[src/rtl/dice_pkg.sv]
// Shared types and helpers for the dice roller: FSM state encoding, LFSR constants
// and the face-advance wrap function.
package dice_pkg;

   typedef enum logic [1:0] {
      IDLE = 2'd0,
      ROLL = 2'd1,
      SLOW = 2'd2
   } roll_state_t;

   localparam int          MAX_FACES = 8;
   localparam logic [15:0] LFSR_SEED = 16'hACE1;
   localparam logic [15:0] LFSR_TAPS = 16'hB400;

   // inc is at most 4, so two conditional subtracts always land back in 0..faces-1
   function automatic logic [2:0] next_face(input logic [2:0] value,
                                            input logic [2:0] inc,
                                            input logic [3:0] faces);
      logic [3:0] sum;
      sum = {1'b0, value} + {1'b0, inc};
      if (sum >= faces) begin
         sum = sum - faces;
      end
      if (sum >= faces) begin
         sum = sum - faces;
      end
      return sum[2:0];
   endfunction

endpackage

[src/rtl/button_debouncer.sv]
// Two-flop synchronizer, stable-level debounce counter and single-cycle edge pulses
// for a raw push-button.
module button_debouncer #(
   parameter int DEBOUNCE_CYCLES = 250000
) (
   input  logic clk,
   input  logic rst_n,
   input  logic btn,
   output logic btn_db,
   output logic rise,
   output logic fall
);

   localparam int            CW     = (DEBOUNCE_CYCLES > 2) ? $clog2(DEBOUNCE_CYCLES) : 1;
   localparam logic [CW-1:0] LAST_L = CW'(DEBOUNCE_CYCLES - 1);

   logic          sync1_r;
   logic          btn_s_r;
   logic          btn_db_r;
   logic          db_dly_r;
   logic [CW-1:0] cnt_r;

   // Synchronize, count consecutive disagreeing cycles, toggle the accepted level
   always_ff @(posedge clk or negedge rst_n) begin
      if (!rst_n) begin
         sync1_r  <= 1'b0;
         btn_s_r  <= 1'b0;
         btn_db_r <= 1'b0;
         db_dly_r <= 1'b0;
         cnt_r    <= '0;
      end else begin
         sync1_r  <= btn;
         btn_s_r  <= sync1_r;
         db_dly_r <= btn_db_r;
         if (btn_s_r == btn_db_r) begin
            cnt_r <= '0;
         end else if (cnt_r == LAST_L) begin
            btn_db_r <= ~btn_db_r;
            cnt_r    <= '0;
         end else begin
            cnt_r <= cnt_r + CW'(1'b1);
         end
      end
   end

   assign btn_db = btn_db_r;
   assign rise   = btn_db_r & ~db_dly_r;
   assign fall   = ~btn_db_r & db_dly_r;

endmodule

[src/rtl/dice_roller.sv]
// Rolling-dice face generator: spins while the button is held, decelerates after release.
// Optional macro DICE_ROLLER_LFSR_EN adds a pseudo-random 1..4 step per advance.
module dice_roller
   import dice_pkg::*;
#(
   parameter int DEBOUNCE_CYCLES = 250000,
   parameter int ROLL_TICK       = 1000000,
   parameter int SLOWDOWN_STEPS  = 6,
   parameter int FACES           = 6
) (
   input  logic       clk,
   input  logic       rst_n,
   input  logic       btn,
   output logic [2:0] value,
   output logic       rolling,
   output logic       valid
);

   localparam int            TW      = $clog2(ROLL_TICK << SLOWDOWN_STEPS) + 1;
   localparam logic [TW-1:0] TICK_L  = TW'(ROLL_TICK);
   localparam logic [TW-1:0] TICK2_L = TW'(ROLL_TICK * 2);
   localparam logic [3:0]    STEPS_L = 4'(SLOWDOWN_STEPS);
   localparam logic [3:0]    FACES_L = 4'(FACES);

   logic          btn_db_s, rise_s, fall_s;
   roll_state_t   state_r, state_nxt_s;
   logic [TW-1:0] tcnt_r, tcnt_nxt_s, ivl_r, ivl_nxt_s;
   logic [3:0]    step_r, step_nxt_s, step_inc_s;
   logic [2:0]    value_r, value_nxt_s, face_s, inc_s;
   logic          valid_r, valid_nxt_s, rolling_r, adv_s;

   button_debouncer #(.DEBOUNCE_CYCLES(DEBOUNCE_CYCLES)) u_debouncer (
      .clk    (clk),
      .rst_n  (rst_n),
      .btn    (btn),
      .btn_db (btn_db_s),
      .rise   (rise_s),
      .fall   (fall_s)
   );

`ifdef DICE_ROLLER_LFSR_EN
   logic [15:0] lfsr_r;

   // Free-running Fibonacci LFSR so the settled face depends on press timing
   always_ff @(posedge clk or negedge rst_n) begin
      if (!rst_n) begin
         lfsr_r <= LFSR_SEED;
      end else begin
         lfsr_r <= {lfsr_r[14:0], ^(lfsr_r & LFSR_TAPS)};
      end
   end

   assign inc_s = 3'd1 + {1'b0, lfsr_r[1:0]};
`else
   assign inc_s = 3'd1;
`endif

   assign adv_s      = (tcnt_r == (ivl_r - TW'(1'b1)));
   assign step_inc_s = step_r + 4'd1;
   assign face_s     = next_face(value_r, inc_s, FACES_L);

   // Next-state and datapath decisions for the roll/slowdown sequence
   always_comb begin
      state_nxt_s = state_r;
      tcnt_nxt_s  = tcnt_r;
      ivl_nxt_s   = ivl_r;
      step_nxt_s  = step_r;
      value_nxt_s = value_r;
      valid_nxt_s = valid_r;
      case (state_r)
         IDLE: begin
            tcnt_nxt_s = '0;
            if (rise_s && btn_db_s) begin
               state_nxt_s = ROLL;
               ivl_nxt_s   = TICK_L;
               step_nxt_s  = 4'd0;
               valid_nxt_s = 1'b0;
            end else begin
               state_nxt_s = IDLE;
            end
         end
         ROLL: begin
            if (adv_s) begin
               value_nxt_s = face_s;
               tcnt_nxt_s  = '0;
            end else begin
               tcnt_nxt_s = tcnt_r + TW'(1'b1);
            end
            // a coincident advance is kept; only the interval restarts
            if (fall_s) begin
               state_nxt_s = SLOW;
               step_nxt_s  = 4'd0;
               ivl_nxt_s   = TICK2_L;
               tcnt_nxt_s  = '0;
            end else begin
               state_nxt_s = ROLL;
            end
         end
         SLOW: begin
            if (rise_s) begin
               state_nxt_s = ROLL;
               ivl_nxt_s   = TICK_L;
               tcnt_nxt_s  = '0;
               step_nxt_s  = 4'd0;
            end else if (adv_s) begin
               value_nxt_s = face_s;
               tcnt_nxt_s  = '0;
               step_nxt_s  = step_inc_s;
               ivl_nxt_s   = {ivl_r[TW-2:0], 1'b0};
               if (step_inc_s == STEPS_L) begin
                  state_nxt_s = IDLE;
                  valid_nxt_s = 1'b1;
               end else begin
                  state_nxt_s = SLOW;
               end
            end else begin
               tcnt_nxt_s = tcnt_r + TW'(1'b1);
            end
         end
         default: begin
            state_nxt_s = IDLE;
            tcnt_nxt_s  = '0;
         end
      endcase
   end

   // State and registered outputs
   always_ff @(posedge clk or negedge rst_n) begin
      if (!rst_n) begin
         state_r   <= IDLE;
         tcnt_r    <= '0;
         ivl_r     <= '0;
         step_r    <= 4'd0;
         value_r   <= 3'd0;
         valid_r   <= 1'b0;
         rolling_r <= 1'b0;
      end else begin
         state_r   <= state_nxt_s;
         tcnt_r    <= tcnt_nxt_s;
         ivl_r     <= ivl_nxt_s;
         step_r    <= step_nxt_s;
         value_r   <= value_nxt_s;
         valid_r   <= valid_nxt_s;
         rolling_r <= (state_nxt_s != IDLE);
      end
   end

   assign value   = value_r;
   assign rolling = rolling_r;
   assign valid   = valid_r;

endmodule
[config.mk]
export PLATFORM = asap7
export DESIGN_NAME = dice_roller
export DESIGN_NICKNAME = d
export VERILOG_FILES = /design/src/rtl/dice_pkg.sv /design/src/rtl/button_debouncer.sv /design/src/rtl/dice_roller.sv
export SDC_FILE = /design/constraint.sdc
export NUM_CORES = 1
export LEC_CHECK = 0
export BUFFER_PORTS_ARGS = -buffer_cell BUFx2_ASAP7_75t_R
export CORE_MARGIN = 1.2
export CORE_UTILIZATION = 25
export CORNER = WC
export DETAILED_ROUTE_END_ITERATION = 6
export GPL_ROUTABILITY_DRIVEN = 1
export GPL_TIMING_DRIVEN = 0
export HOLD_SLACK_MARGIN = 3.0
export PLACE_DENSITY_LB_ADDON = 0.3
export SLEW_MARGIN = 20
export SYNTH_ARGS = -nofsm -noshare
export SYNTH_HDL_FRONTEND = slang
export SYNTH_SLANG_ARGS = --single-unit
export TNS_END_PERCENT = 30
[constraint.sdc]
# times in ps, capacitances in fF
create_clock -name clk -period 840 [get_ports clk]
set_input_delay 168 -clock clk [delete_from_list [all_inputs] [get_ports clk]]
set_output_delay 168 -clock clk [all_outputs]
set_load 0.5 [all_outputs]
## Word level (Yosys, flattened, before mapping)

Cells that the tools add are included.

| word-level totals | value |
|---|---|
| register bits | 87 |
| input bits | 3 |
| output and inout bits | 5 |
| word-level logic and storage cells | 80 |

| cells by class | value |
|---|---|
| $add $sub $neg | 7 |
| $lt $le $gt $ge | 2 |
| equal/unequal tests | 12 |
| muxes and demuxes | 32 |
| bitwise gates (word level) | 5 |
| reductions and logical operators | 10 |

Operators with widths:

| operator | count |
|---|---|
| 27-bit 2-to-1 mux | 7 |
| 27-bit case mux with 3 select lines | 1 |
| 27-bit case mux with 2 select lines | 1 |
| 18-bit 2-to-1 mux | 2 |
| 27-bit by 1-bit adder with 27-bit output, second input constant | 1 |
| 27-bit == test | 1 |
| 27-bit by 1-bit subtractor with 27-bit output, second input constant | 1 |
| 4-bit 2-to-1 mux | 5 |
| 18-bit by 1-bit adder with 18-bit output, second input constant | 1 |
| 18-bit == test, second input constant | 1 |
| 4-bit case mux with 3 select lines | 1 |
| 2-bit != test, second input constant | 5 |
| 3-bit 2-to-1 mux | 3 |
| 4-bit by 3-bit >= comparator with 1-bit output, second input constant | 2 |
| 2-bit 2-to-1 mux | 4 |
| 2-bit case mux with 3 select lines | 1 |
| 3-bit case mux with 2 select lines | 1 |
| 2-bit nonzero test | 3 |
| 1-bit 2-to-1 mux | 5 |
| 5-bit AND reduction | 1 |
| 3-bit by 1-bit adder with 4-bit output, second input constant | 1 |
| 4-bit by 1-bit adder with 4-bit output, second input constant | 1 |
| 4-bit by 3-bit == test with 1-bit output, second input constant | 1 |
| 2-bit AND reduction | 2 |
| 13 further kinds | 16 |

## Longest topological paths before layout

Gate-level depths: netlist (run 1).

| logic depth | value |
|---|---|
| depth after elaboration | 8 |
| depth in mapped cells | 11 |
| mapped depth without buffers | 8 |

## By module

From an unflattened synthesis (run 1), not the netlist that was laid out.

| unflattened totals | value |
|---|---|
| cell total of the unflattened synthesis | 464 |
| area total of the unflattened synthesis | 70.728 um^2 |

Modules (own cells, without submodules):

| module | instances | cells each | area an instance (um^2) | seq. area each (um^2) |
|---|---|---|---|---|
| dice_roller | 1 | 357 | 53.946 | 22.366 |
| button_debouncer | 1 | 107 | 16.782 | 8.340 |

## Least setup slack after synthesis (run 1)

No wires, ideal clock.

| timing | value |
|---|---|
| path kind | register to register |
| start | register tcnt_r[1] |
| end | register tcnt_r[26] |
| setup time | 33.3 ps |
| arrival time | 653.2 ps |
| data required time | 806.7 ps |
| slack | 153.5 ps |
| cell stages (with the launch flop) | 9 |
| path buffers | 0 |
| period minus slack after synthesis | 686.5 ps |
| path through | DFFASRHQNx1 OR5x1 OR5x1 OR3x1 OR3x1 OR3x1 OR4x1 XOR2x2 AND2x4 |

| on the way | value |
|---|---|
| word-level cells in the longest chain between the ends | 4 |
| elaborated cells on any way between the ends | 6 |
| classes of those cells | add/sub (1); eq/ne (1); mux (4) |

Ends and longest elaborated chain:

| what | line | source |
|---|---|---|
| start, declared | dice_roller.sv:27 | `logic [TW-1:0] tcnt_r, tcnt_nxt_s, ivl_r, ivl_nxt_s;` |
| start signal, assigned | dice_roller.sv:139 | `tcnt_r <= tcnt_nxt_s;` |
| 27-bit by 1-bit adder with 27-bit output / 27-bit == test (equally long branches) | dice_roller.sv:87, dice_roller.sv:117, dice_roller.sv:58 |  |
| 27-bit 2-to-1 mux (*) | dice_roller.sv:83, dice_roller.sv:105 |  |
| 27-bit 2-to-1 mux (on tied branches) | dice_roller.sv:100, dice_roller.sv:90 |  |
| 27-bit case mux with 2 select lines (*) | dice_roller.sv:70 | `case (state_r)` |
| named net tcnt_nxt_s[26] | dice_roller.sv:27 |  |

The timed path passes the listed nets; every way through them passes the cells marked *.
A chain may end at the register's enable or synchronous reset.

## Worst setup path in the final report (run 1)

Ends and elaborated chain as after synthesis.

==> flow_summary_export.csv, run 1 <==
group,metric,value,unit
critical_path,worst_setup_path_end_kind,"register",
critical_path,worstSetupStartpoint,"tcnt_r[1]$_DFF_PN0_",
die,num_rows,61,
cells_and_area,fin_nets,595,
pwr,vdd.ir_drop.worst,0.0007607,V
clocking,clock_sinks,81,
sta,fin_setup_tns,0,ps
clocking,numCtsBuffers,9,
clocking,cts-resized-gates,0,
clocking,cts_max_level,3,
sta,worst_slew_pin_slew,154.5,ps
global_routing,first_global_vias,4289,
pwr,pwr-share-comb,5.8,%
detailed_routing,routed_via_density,6.789,
critical_path,timing.setup.critical_path_class,"reg2reg",
die,core_region_area,275.7,sq um
sta,hold_viol,0,
sta,fin_crit_sh,86.77,%
critical_path,ff_to_ff_setup_slack,111,ps
clocking,max-clock-path-buffers,2,
placed_design,gp_congestion,0.5380,
die,die_width,19.23,um
sta,rsz_0062_raised_after_global_routing,"no",
die,die_h,19.23,um
placed_design,dp_slack,116.0,ps
critical_path,r2r-end,"tcnt_r[26]$_DFF_PN0_",
die,design.die.area,369.9,sq um
detailed_routing,drtAntennaViolNets,0,
global_routing,global_route.usage.m3,8.706,%
sta,timing.final.max_slew_violations,0,
pwr,power.leakage,979.5,nW
placed_design,place_hpwl,988.8,um
pwr,swShare,32.98,%
cells_and_area,layout-area-overhead-vs-synth,14.12,%
clocking,clk_root_buffer_cell,"BUFx4_ASAP7_75t_R",
detailed_routing,total_detailed_routing_wirelength,1.352,mm
global_routing,grt_max_degree,37,
sta,worst_clock_skew,7.073,ps
pwr,cellPowerDensity,1407,nW/um^2
yosys,synth_seq_area_share,43.34,%
critical_path,timing.critical_path.fanout_max,6,
yosys,syn_area,70.84,sq um
critical_path,critical_path.reg2reg.startpoint,"tcnt_r[1]$_DFF_PN0_",
critical_path,r2r.worst_path.cells,8,
clocking,clk_transition_reported_paths,39,ps
sta,maximum_frequency_from_static_timing_analysis,1372,MHz
detailed_routing,num_vias,4881,
global_routing,grt.m2_usage,11.32,%
detailed_routing,wire_per_inst,1.880,um
sta,timing.final.crit_period,728.8,ps
yosys,avgSynthCellArea,0.1440,sq um
yosys,ys_ff_latch,81,
clocking,cts_tree,"done",
sta,worst_slack,111.2,ps
yosys,yosysWarnings,1,
global_routing,gr-usage-m4,1.295,%
pwr,pwr-share-clk,50.6,%
clocking,postCtsSetupBuffers,0,
sta,setup_viol,0,
yosys,synth_cell_types,33,
detailed_routing,starting_drc_count_in_detailed_routing,80,
critical_path,worst_ep_required_time,906,ps
flow_run,maxCapViolations,0,
critical_path,crit_path_start_kind,"register",
cells_and_area,drive_gt1_share,25.29,%
die,starting_density_of_the_core,25.70,%
cells_and_area,antenna_cells_inserted,0,
detailed_routing,remaining_drcs,0,
pwr,sequentialPowerShare,43.6,%
clocking,clk-insertion-delay-late,96,ps
pwr,internal_power,0.07525,mW
pwr,power.net_switching,0.03752,mW
cells_and_area,final_util,29.32,%
detailed_routing,dr.pass1.iters,3,
global_routing,global_route.peak_usage_layer,"M2",
critical_path,critPathCapture,"tcnt_r[26]$_DFF_PN0_",
clocking,cts_hold_buf,0,
die,num_io_pins,8,
global_routing,grt_first_pass_wirelength,2.159,mm
critical_path,worst_ep_arrival_time,795,ps
hold_path,hp-class,"reg2reg",
sta,slew-limit-headroom,51.71,%
placed_design,buffer_ports.inserted,7,
global_routing,grt_overflow,0,
global_routing,grt_use_total,4.529,%
cells_and_area,mostFrequentLayoutCells,"81 x DFFASRHQNx1_ASAP7_75t_R, 81 x TIEHIx1_ASAP7_75t_R, 48 x AND3x1_ASAP7_75t_R",
yosys,postSynthCellCount,492,
status,outcome,"complete, no violations",
-- Yosys cell counts --
library cell | n | share of area [%]
AND2x2_ASAP7_75t_R | 10 | 1.2
AND2x4_ASAP7_75t_R | 1 | 0.21
AND3x1_ASAP7_75t_R | 48 | 5.9
AND4x1_ASAP7_75t_R | 26 | 3.7
AND5x1_ASAP7_75t_R | 9 | 1.5
AO211x2_ASAP7_75t_R | 1 | 0.33
AO21x1_ASAP7_75t_R | 33 | 4.1
AO22x1_ASAP7_75t_R | 1 | 0.19
AO32x1_ASAP7_75t_R | 1 | 0.16
AOI211x1_ASAP7_75t_R | 1 | 0.25
AOI21x1_ASAP7_75t_R | 7 | 1.2
AOI22x1_ASAP7_75t_R | 1 | 0.21
BUFx2_ASAP7_75t_R | 15 | 1.5
BUFx3_ASAP7_75t_R | 4 | 0.49
DFFASRHQNx1_ASAP7_75t_R | 81 | 43
INVx1_ASAP7_75t_R | 41 | 2.5
MAJx2_ASAP7_75t_R | 1 | 0.19
NAND2x1_ASAP7_75t_R | 38 | 4.7
NAND3x1_ASAP7_75t_R | 4 | 0.91
NOR2x1_ASAP7_75t_R | 12 | 1.5
OA211x2_ASAP7_75t_R | 20 | 3.3
OA21x2_ASAP7_75t_R | 11 | 1.6
OA22x2_ASAP7_75t_R | 1 | 0.21
OA31x2_ASAP7_75t_R | 1 | 0.31
OAI21x1_ASAP7_75t_R | 16 | 2.6
OAI22x1_ASAP7_75t_R | 1 | 0.21
OR2x2_ASAP7_75t_R | 20 | 2.5
OR3x1_ASAP7_75t_R | 35 | 4.3
OR4x1_ASAP7_75t_R | 7 | 1.0
OR5x1_ASAP7_75t_R | 3 | 0.49
TIEHIx1_ASAP7_75t_R | 1 | 0.062
XNOR2x2_ASAP7_75t_R | 22 | 5.0
XOR2x2_ASAP7_75t_R | 19 | 4.3
-- state kept, by name, summed over array words and instances, names as in the netlist --
signal,cells
tcnt_r,27
ivl_r,21
u_debouncer.cnt_r,18
step_r,4
value,3
state_r,2
rolling,1
u_debouncer.btn_db,1
u_debouncer.btn_s_r,1
u_debouncer.db_dly_r,1
u_debouncer.sync1_r,1
valid,1
-- routing by layer --
metal	vias to the layer above	share of wire (%)	routed length [um]
M7	-	0	0
M6	0	0	0
M5	0	1.3	17
M4	15	4.9	66
M3	148	48	647
M2	2867	46	620
M1	1851	-	-
-- logic make-up after synthesis --
family / share of synthesized area, %
other: 0.06174
and+or+nand+nor: 27.97
buffers and inverters: 4.569
adders and majority gates: 0.1852
DFF: 43.34
xor gates and xnor gates: 9.282
AOI/OAI and AO/OA: 14.59
-- worst max-delay path: stages (launching register included) --
cell and delay [ps]:
DFFASRHQNx1_ASAP7_75t_R 117, OR5x1_ASAP7_75t_R 109, OR5x1_ASAP7_75t_R 104, OR3x1_ASAP7_75t_R 80, OR3x1_ASAP7_75t_R 68, OR3x1_ASAP7_75t_R 66, OR4x1_ASAP7_75t_R 71, XOR2x2_ASAP7_75t_R 55
AND2x4_ASAP7_75t_R 26
-- per-stage QoR --
stage                     std cells  hold WS (ps)  cell area (sq um)  power [mW]
after global routing            719         58.01              80.85      0.1187
after detailed placement        703         67.64              79.10     0.05788
after global placement          701         68.63              78.41     0.05703
after floorplan                 572         67.23              74.34     0.05499
final                           719         66.91              80.85      0.1138
after CTS                       719         62.69              80.85      0.1159
-- worst min path at each step --
stage | start | end | slack [ps] | cells past startpoint
2_1_floorplan | u_debouncer.sync1_r$_DFF_PN0_ | u_debouncer.btn_s_r$_DFF_PN0_ | 67 | 1
3_3_place_gp | u_debouncer.sync1_r$_DFF_PN0_ | u_debouncer.btn_s_r$_DFF_PN0_ | 69 | 1
3_5_place_dp | u_debouncer.sync1_r$_DFF_PN0_ | u_debouncer.btn_s_r$_DFF_PN0_ | 68 | 1
4_1_cts | btn | u_debouncer.sync1_r$_DFF_PN0_ | 63 | 1
5_1_grt | btn | u_debouncer.sync1_r$_DFF_PN0_ | 58 | 1
6_report | u_debouncer.sync1_r$_DFF_PN0_ | u_debouncer.btn_s_r$_DFF_PN0_ | 67 | 1
-- power groups by stage --
stage | clock network, mW | registers [mW] | logic, mW
finish | 0.0575 | 0.0496 | 0.00659
global route | 0.0619 | 0.0496 | 0.00712
CTS | 0.0596 | 0.0496 | 0.00659
detailed placement | 0 | 0.0513 | 0.00660
global placement | 0 | 0.0513 | 0.00572
floorplan | 0 | 0.0512 | 0.00374
-- layout make-up --
type	instances	area, sq um
fill	1302	194.9
multi-input combinational	350	36.86
sequential	81	30.71
tap	122	3.558
tie	81	3.543
inverter	41	1.793
buffer	19	1.443
clock buffer	11	1.298
timing repair buffer	9	1.196
clock inverter	5	0.4520
Note: power is estimated with default switching activity, not from simulation.
==> inputs of run 2 (changes only) <==
Settings changed: SYNTH_HIERARCHICAL set to 1, SYNTH_MINIMUM_KEEP_SIZE set to 0.
==> flow_summary_export.csv, run 2 <==
group,metric,value,unit
yosys,synth_seq_area_share,43.41,%
yosys,synth_area_leader_cell,"DFFASRHQNx1_ASAP7_75t_R",
yosys,post_synth_main_area_contributors,"DFFASRHQNx1_ASAP7_75t_R 43%, NAND2x1_ASAP7_75t_R 5.7%, XOR2x2_ASAP7_75t_R 5.7%",
global_routing,grt_first_pass_wirelength,2.057,mm
sta,hold_viol,0,
clocking,max-clock-path-buffers,2,
clocking,clk_root_buffer_cell,"BUFx4_ASAP7_75t_R",
global_routing,global_route.peak_usage_layer,"M2",
global_routing,grt_overflow,0,
global_routing,grt.m2_usage,10.40,%
cells_and_area,largest-register,"tcnt_r",
clocking,clk_transition_reported_paths,41,ps
flow_run,maxCapViolations,0,
global_routing,grt_use_total,4.217,%
cells_and_area,fin_nets,566,
detailed_routing,wire_per_inst,1.797,um
die,core_region_area,275.7,sq um
cells_and_area,max_ffs_per_register,27,
yosys,synth_top_cell_area_share,43.41,%
sta,worst_slew_pin_slew,133.6,ps
sta,setup_viol,0,
cells_and_area,mostFrequentLayoutCells,"81 x DFFASRHQNx1_ASAP7_75t_R, 81 x TIEHIx1_ASAP7_75t_R, 46 x NAND2x1_ASAP7_75t_R",
yosys,ys_ff_latch,81,
clocking,cts_hold_buf,0,
yosys,yosysWarnings,33,
detailed_routing,routed_via_density,6.577,
detailed_routing,remaining_drcs,0,
detailed_routing,drtAntennaViolNets,0,
global_routing,first_global_vias,4165,
yosys,synth_top_flop_cell,"DFFASRHQNx1_ASAP7_75t_R",
pwr,vdd.ir_drop.worst,0.0007966,V
detailed_routing,dr.pass1.iters,3,
pwr,p_total,0.1133,mW
yosys,synth_cell_types,39,
die,die_width,19.22,um
critical_path,timing.critical_path.fanout_max,7,
yosys,postSynthCellCount,464,
cells_and_area,layout-area-overhead-vs-synth,14.59,%
sta,fin_crit_sh,87.01,%
critical_path,worst_setup_path_end_kind,"register",
critical_path,worst_ep_arrival_time,796,ps
placed_design,place_hpwl,917.3,um
clocking,clk-insertion-delay-late,96,ps
placed_design,dp_slack,120.4,ps
pwr,cellPowerDensity,1399,nW/um^2
global_routing,global_route.usage.m3,8.232,%
cells_and_area,final_cell_area,81.05,sq um
placed_design,gp_congestion,0.5359,
yosys,avgSynthCellArea,0.1524,sq um
sta,worst_slack,109.1,ps
cells_and_area,regs_by_ff_count,"tcnt_r: 27 flops, ivl_r: 21 flops, u_debouncer/cnt_r: 18 flops",
clocking,clock_sinks,81,
hold_path,hp-class,"reg2reg",
global_routing,grt_max_degree,34,
clocking,cts_max_level,3,
sta,worst_clock_skew,8.616,ps
cells_and_area,antenna_cells_inserted,0,
die,num_io_pins,8,
yosys,syn_area,70.73,sq um
die,die_h,19.22,um
clocking,cts-resized-gates,0,
detailed_routing,starting_drc_count_in_detailed_routing,102,
placed_design,buffer_ports.inserted,7,
detailed_routing,total_detailed_routing_wirelength,1.240,mm
sta,rsz_0062_raised_after_global_routing,"no",
die,starting_density_of_the_core,25.65,%
critical_path,worst_ep_required_time,905,ps
yosys,synthTopCellsByCount,"81 x DFFASRHQNx1_ASAP7_75t_R, 46 x NAND2x1_ASAP7_75t_R, 45 x AND3x1_ASAP7_75t_R, 33 x INVx1_ASAP7_75t_R",
cells_and_area,drive_gt1_share,27.82,%
pwr,power.leakage,967.7,nW
critical_path,crit_path_start_kind,"register",
yosys,synthArstFlopShare,100.0,%
clocking,postCtsSetupBuffers,0,
detailed_routing,num_vias,4538,
die,design.die.area,369.4,sq um
clocking,cts_tree,"done",
sta,timing.final.crit_period,730.9,ps
die,num_rows,61,
sta,timing.final.max_slew_violations,0,
sta,fin_setup_tns,0,ps
yosys,yosys.cell_count.top_type,"DFFASRHQNx1_ASAP7_75t_R",
placed_design,placed_cell_areas,78.94,sq um
clocking,numCtsBuffers,9,
critical_path,timing.setup.critical_path_class,"reg2reg",
sta,maximum_frequency_from_static_timing_analysis,1368,MHz
global_routing,gr-usage-m4,1.210,%
sta,slew-limit-headroom,58.26,%
status,outcome,"complete, no violations",
==> run 2: cell types whose count changed after synthesis, sizes merged, moves of 6 or more <==
cell / previous run / this run
INV: 41 / 33
XOR2: 19 / 25
OR3: 35 / 25
OAI22: 1 / 11
NAND2: 38 / 46
OA211: 20 / 7
AO21: 33 / 9
OA21: 11 / 4
==> run 2: cells by family after synthesis <==
family                   Yosys count  share of synthesized area, %
adder cells (fa/ha/maj)            1                        0.1855
buffers and inverters             55                         5.051
flip-flops                        81                         43.41
other                              2                        0.1237
AO/OA/AOI/OAI                     67                         11.85
AND/OR/NAND/NOR                  211                         28.72
XOR/XNOR                          47                         10.66
==> run 2: report_power, final <==
part           switching, mW  internal [mW]
clock network         0.0345         0.0225
logic                0.00436        0.00150
registers           0.000489         0.0491
==> run 2: routing by layer <==
metal | part of all wire [%] | routed length [um]
M6 | 0 | 0
M2 | 44 | 547
M7 | 0 | 0
M3 | 50 | 621
M5 | 1.3 | 16
M4 | 4.4 | 55
==> run 2: worst paths after layout <==
path	startpoint	to	slack, ps	cells past startpoint
max in group asynchronous	rst_n	tcnt_r[3]$_DFF_PN0_	636	3
min reg2reg	u_debouncer/sync1_r$_DFF_PN0_	u_debouncer/btn_s_r$_DFF_PN0_	67	1
max	tcnt_r[1]$_DFF_PN0_	tcnt_r[26]$_DFF_PN0_	109	8
max reg2reg	tcnt_r[1]$_DFF_PN0_	tcnt_r[26]$_DFF_PN0_	109	8
min in group asynchronous	rst_n	u_debouncer/cnt_r[14]$_DFF_PN0_	70	1
min	u_debouncer/sync1_r$_DFF_PN0_	u_debouncer/btn_s_r$_DFF_PN0_	67	1
==> run 2: layout make-up <==
cell class	instances	area [sq um]
fillers	1216	194.7
multi-input cells	326	36.36
flip-flops and latches	81	30.71
well taps	122	3.558
tie cells	81	3.543
plain buffers	22	2.129
inverters	33	1.443
repair buffers	9	1.196
clock buffers	10	1.123
clock inverters	6	0.9914
==> run 2: critical path: stages, from the launching register on <==
cell and delay [ps]:
DFFASRHQNx1_ASAP7_75t_R 118, OR5x2_ASAP7_75t_R 111, OR4x2_ASAP7_75t_R 96, OR4x2_ASAP7_75t_R 94, OR4x2_ASAP7_75t_R 81, OR2x6_ASAP7_75t_R 47, OR4x1_ASAP7_75t_R 67, XOR2x2_ASAP7_75t_R 56
AND2x4_ASAP7_75t_R 27
==> run 2: stage by stage <==
| stage | hold slack, ps | util (%) | std cells |
|---|---|---|---|
| 2_1_floorplan | 67.23 | - | 543 |
| 3_3_place_gp | 67.63 | 28.38 | 672 |
| 3_5_place_dp | 68.42 | 28.63 | 674 |
| 4_1_cts | 62.94 | 29.40 | 690 |
| 5_1_grt | 56.87 | 29.40 | 690 |
| 6_report | 67.08 | 29.40 | 690 |
==> inputs of run 3 (changes only) <==
Settings changed: RECOVER_POWER set to 50, SLEW_MARGIN 20 to 25.
==> flow_summary_export.csv, run 3 (synthesis results as in run 2) <==
group,metric,value,unit
status,outcome,"complete, no violations",
critical_path,worst_setup_path_end_kind,"register",
sta,worst_slew_pin_slew,232.9,ps
critical_path,crit_path_start_kind,"register",
sta,setup_viol,0,
detailed_routing,route.m4.wl,59,um
sta,maximum_frequency_from_static_timing_analysis,1368,MHz
cells_and_area,layout-area-overhead-vs-synth,13.83,%
cells_and_area,drive_gt1_share,27.82,%
critical_path,timing.critical_path.fanout_max,7,
die,die_width,19.22,um
placed_design,place.detailed.instances,674,
critical_path,worst_ep_required_time,905,ps
pwr,pwr-share-clk,50.6,%
die,die_h,19.22,um
cells_and_area,regs_by_ff_count,"tcnt_r: 27 flops, ivl_r: 21 flops, u_debouncer/cnt_r: 18 flops",
detailed_routing,num_vias,4577,
pwr,swShare,34.93,%
critical_path,worstSetupStartpoint,"tcnt_r[1]$_DFF_PN0_",
global_routing,grt_first_pass_wirelength,2.057,mm
hold_path,hp-class,"in2reg",
clocking,clock_sinks,81,
sta,timing.final.max_slew_violations,0,
clocking,clk_root_buffer_cell,"BUFx4_ASAP7_75t_R",
pwr,vdd.ir_drop.worst,0.0007839,V
sta,hold_viol,0,
detailed_routing,total_detailed_routing_wirelength,1.243,mm
clocking,max-clock-path-buffers,2,
die,core_region_area,275.7,sq um
pwr,internal_power,0.07240,mW
clocking,cts_tree,"done",
clocking,clk-insertion-delay-late,97,ps
detailed_routing,drtAntennaViolNets,0,
detailed_routing,wl_m2,542,um
flow_run,maxCapViolations,0,
cells_and_area,final_util,29.20,%
cells_and_area,max_ffs_per_register,27,
global_routing,grt_max_degree,34,
detailed_routing,dr.pass1.iters,2,
pwr,p_total,0.1127,mW
clocking,postCtsSetupBuffers,0,
hold_path,hold_path.startpoint,"btn",
placed_design,placed_cell_areas,78.94,sq um
detailed_routing,routed_via_density,6.633,
pwr,power.net_switching,0.03939,mW
sta,rsz_0062_raised_after_global_routing,"no",
cells_and_area,largest-register,"tcnt_r",
clocking,cts_hold_buf,0,
cells_and_area,final_cells,690,
cells_and_area,fillers,1219,
clocking,cts_max_level,3,
sta,timing.final.crit_period,731.1,ps
placed_design,gp_congestion,0.5359,
critical_path,critical_path.reg2reg.startpoint,"tcnt_r[1]$_DFF_PN0_",
placed_design,place_hpwl,917.3,um
die,starting_density_of_the_core,25.65,%
cells_and_area,mostFrequentLayoutCells,"81 x DFFASRHQNx1_ASAP7_75t_R, 81 x TIEHIx1_ASAP7_75t_R, 46 x NAND2x1_ASAP7_75t_R",
die,design.die.area,369.4,sq um
cells_and_area,final_cell_area,80.51,sq um
clocking,clk_transition_reported_paths,41,ps
placed_design,buffer_ports.inserted,7,
pwr,cellPowerDensity,1400,nW/um^2
pwr,sequentialPowerShare,44.1,%
global_routing,grt_use_total,4.217,%
critical_path,timing.setup.critical_path_class,"reg2reg",
detailed_routing,highest_layer,"M5",
detailed_routing,remaining_drcs,0,
detailed_routing,m3_length,625,um
cells_and_area,fin_nets,566,
global_routing,grt_overflow,0,
sta,slew-limit-headroom,27.20,%
sta,fin_setup_tns,0,ps
critical_path,worst_ep_arrival_time,796,ps
global_routing,first_global_vias,4165,
detailed_routing,wire_per_inst,1.801,um
sta,fin_crit_sh,87.04,%
pwr,pwr-share-comb,5.3,%
sta,worst_clock_skew,8.686,ps
cells_and_area,antenna_cells_inserted,0,
die,num_io_pins,8,
clocking,numCtsBuffers,9,
clocking,cts-resized-gates,0,
detailed_routing,starting_drc_count_in_detailed_routing,94,
pwr,power.leakage,954.3,nW
die,num_rows,61,
-- run 3: power by group through the flow --
stage | logic, mW | clock network, mW | registers (mW)
after floorplan | 0.00379 | 0 | 0.0513
after global placement | 0.00572 | 0 | 0.0513
after detailed placement | 0.00663 | 0 | 0.0514
after CTS | 0.00663 | 0.0587 | 0.0497
after global routing | 0.00650 | 0.0613 | 0.0497
final | 0.00597 | 0.0571 | 0.0497
-- run 3: layer usage --
| layer | vias up | track usage (%) |
|---|---|---|
| M2 | 2684 | 10.40 |
| M6 | 0 | 0 |
| M7 | - | 0 |
| M3 | 141 | 8.232 |
| M5 | 0 | 0.7639 |
| M4 | 13 | 1.210 |
| M1 | 1739 | - |
-- run 3: final timing paths --
check                                                   to  slack (ps)  depth (start not counted)
setup / recovery                      tcnt_r[26]$_DFF_PN0_         109                          8
hold / removal               u_debouncer/sync1_r$_DFF_PN0_          67                          1
setup reg to reg                      tcnt_r[26]$_DFF_PN0_         109                          8
hold reg to reg              u_debouncer/btn_s_r$_DFF_PN0_          67                          1
max in group asynchronous              tcnt_r[3]$_DFF_PN0_         412                          3
min in group asynchronous  u_debouncer/cnt_r[14]$_DFF_PN0_          84                          1
-- run 3: final cells by class --
class / count / area [sq um] / share of cell area [%]
flip-flops and latches: 81 / 30.71 / 38.14
repair buffers: 9 / 0.6561 / 0.8149
inverters: 33 / 1.443 / 1.793
multi-input cells: 326 / 36.36 / 45.16
clock inverters: 6 / 0.9914 / 1.231
well taps: 122 / 3.558 / 4.419
tie cells: 81 / 3.543 / 4.401
clock buffers: 10 / 1.123 / 1.394
plain buffers: 22 / 2.129 / 2.644
-- run 3: per-stage QoR --
stage	hold WS, ps	setup slack [ps]
2_1_floorplan	67.23	148.4
3_3_place_gp	67.63	123.4
3_5_place_dp	68.42	120.4
4_1_cts	62.94	108.1
5_1_grt	56.87	94.16
6_report	66.95	108.9
-- run 3: critical path: stages (launching register included) --
cell                     delay (ps)
DFFASRHQNx1_ASAP7_75t_R         118
OR5x2_ASAP7_75t_R               111
OR4x2_ASAP7_75t_R                96
OR4x2_ASAP7_75t_R                94
OR4x2_ASAP7_75t_R                81
OR2x6_ASAP7_75t_R                47
OR4x1_ASAP7_75t_R                67
XOR2x2_ASAP7_75t_R               56
AND2x4_ASAP7_75t_R               27
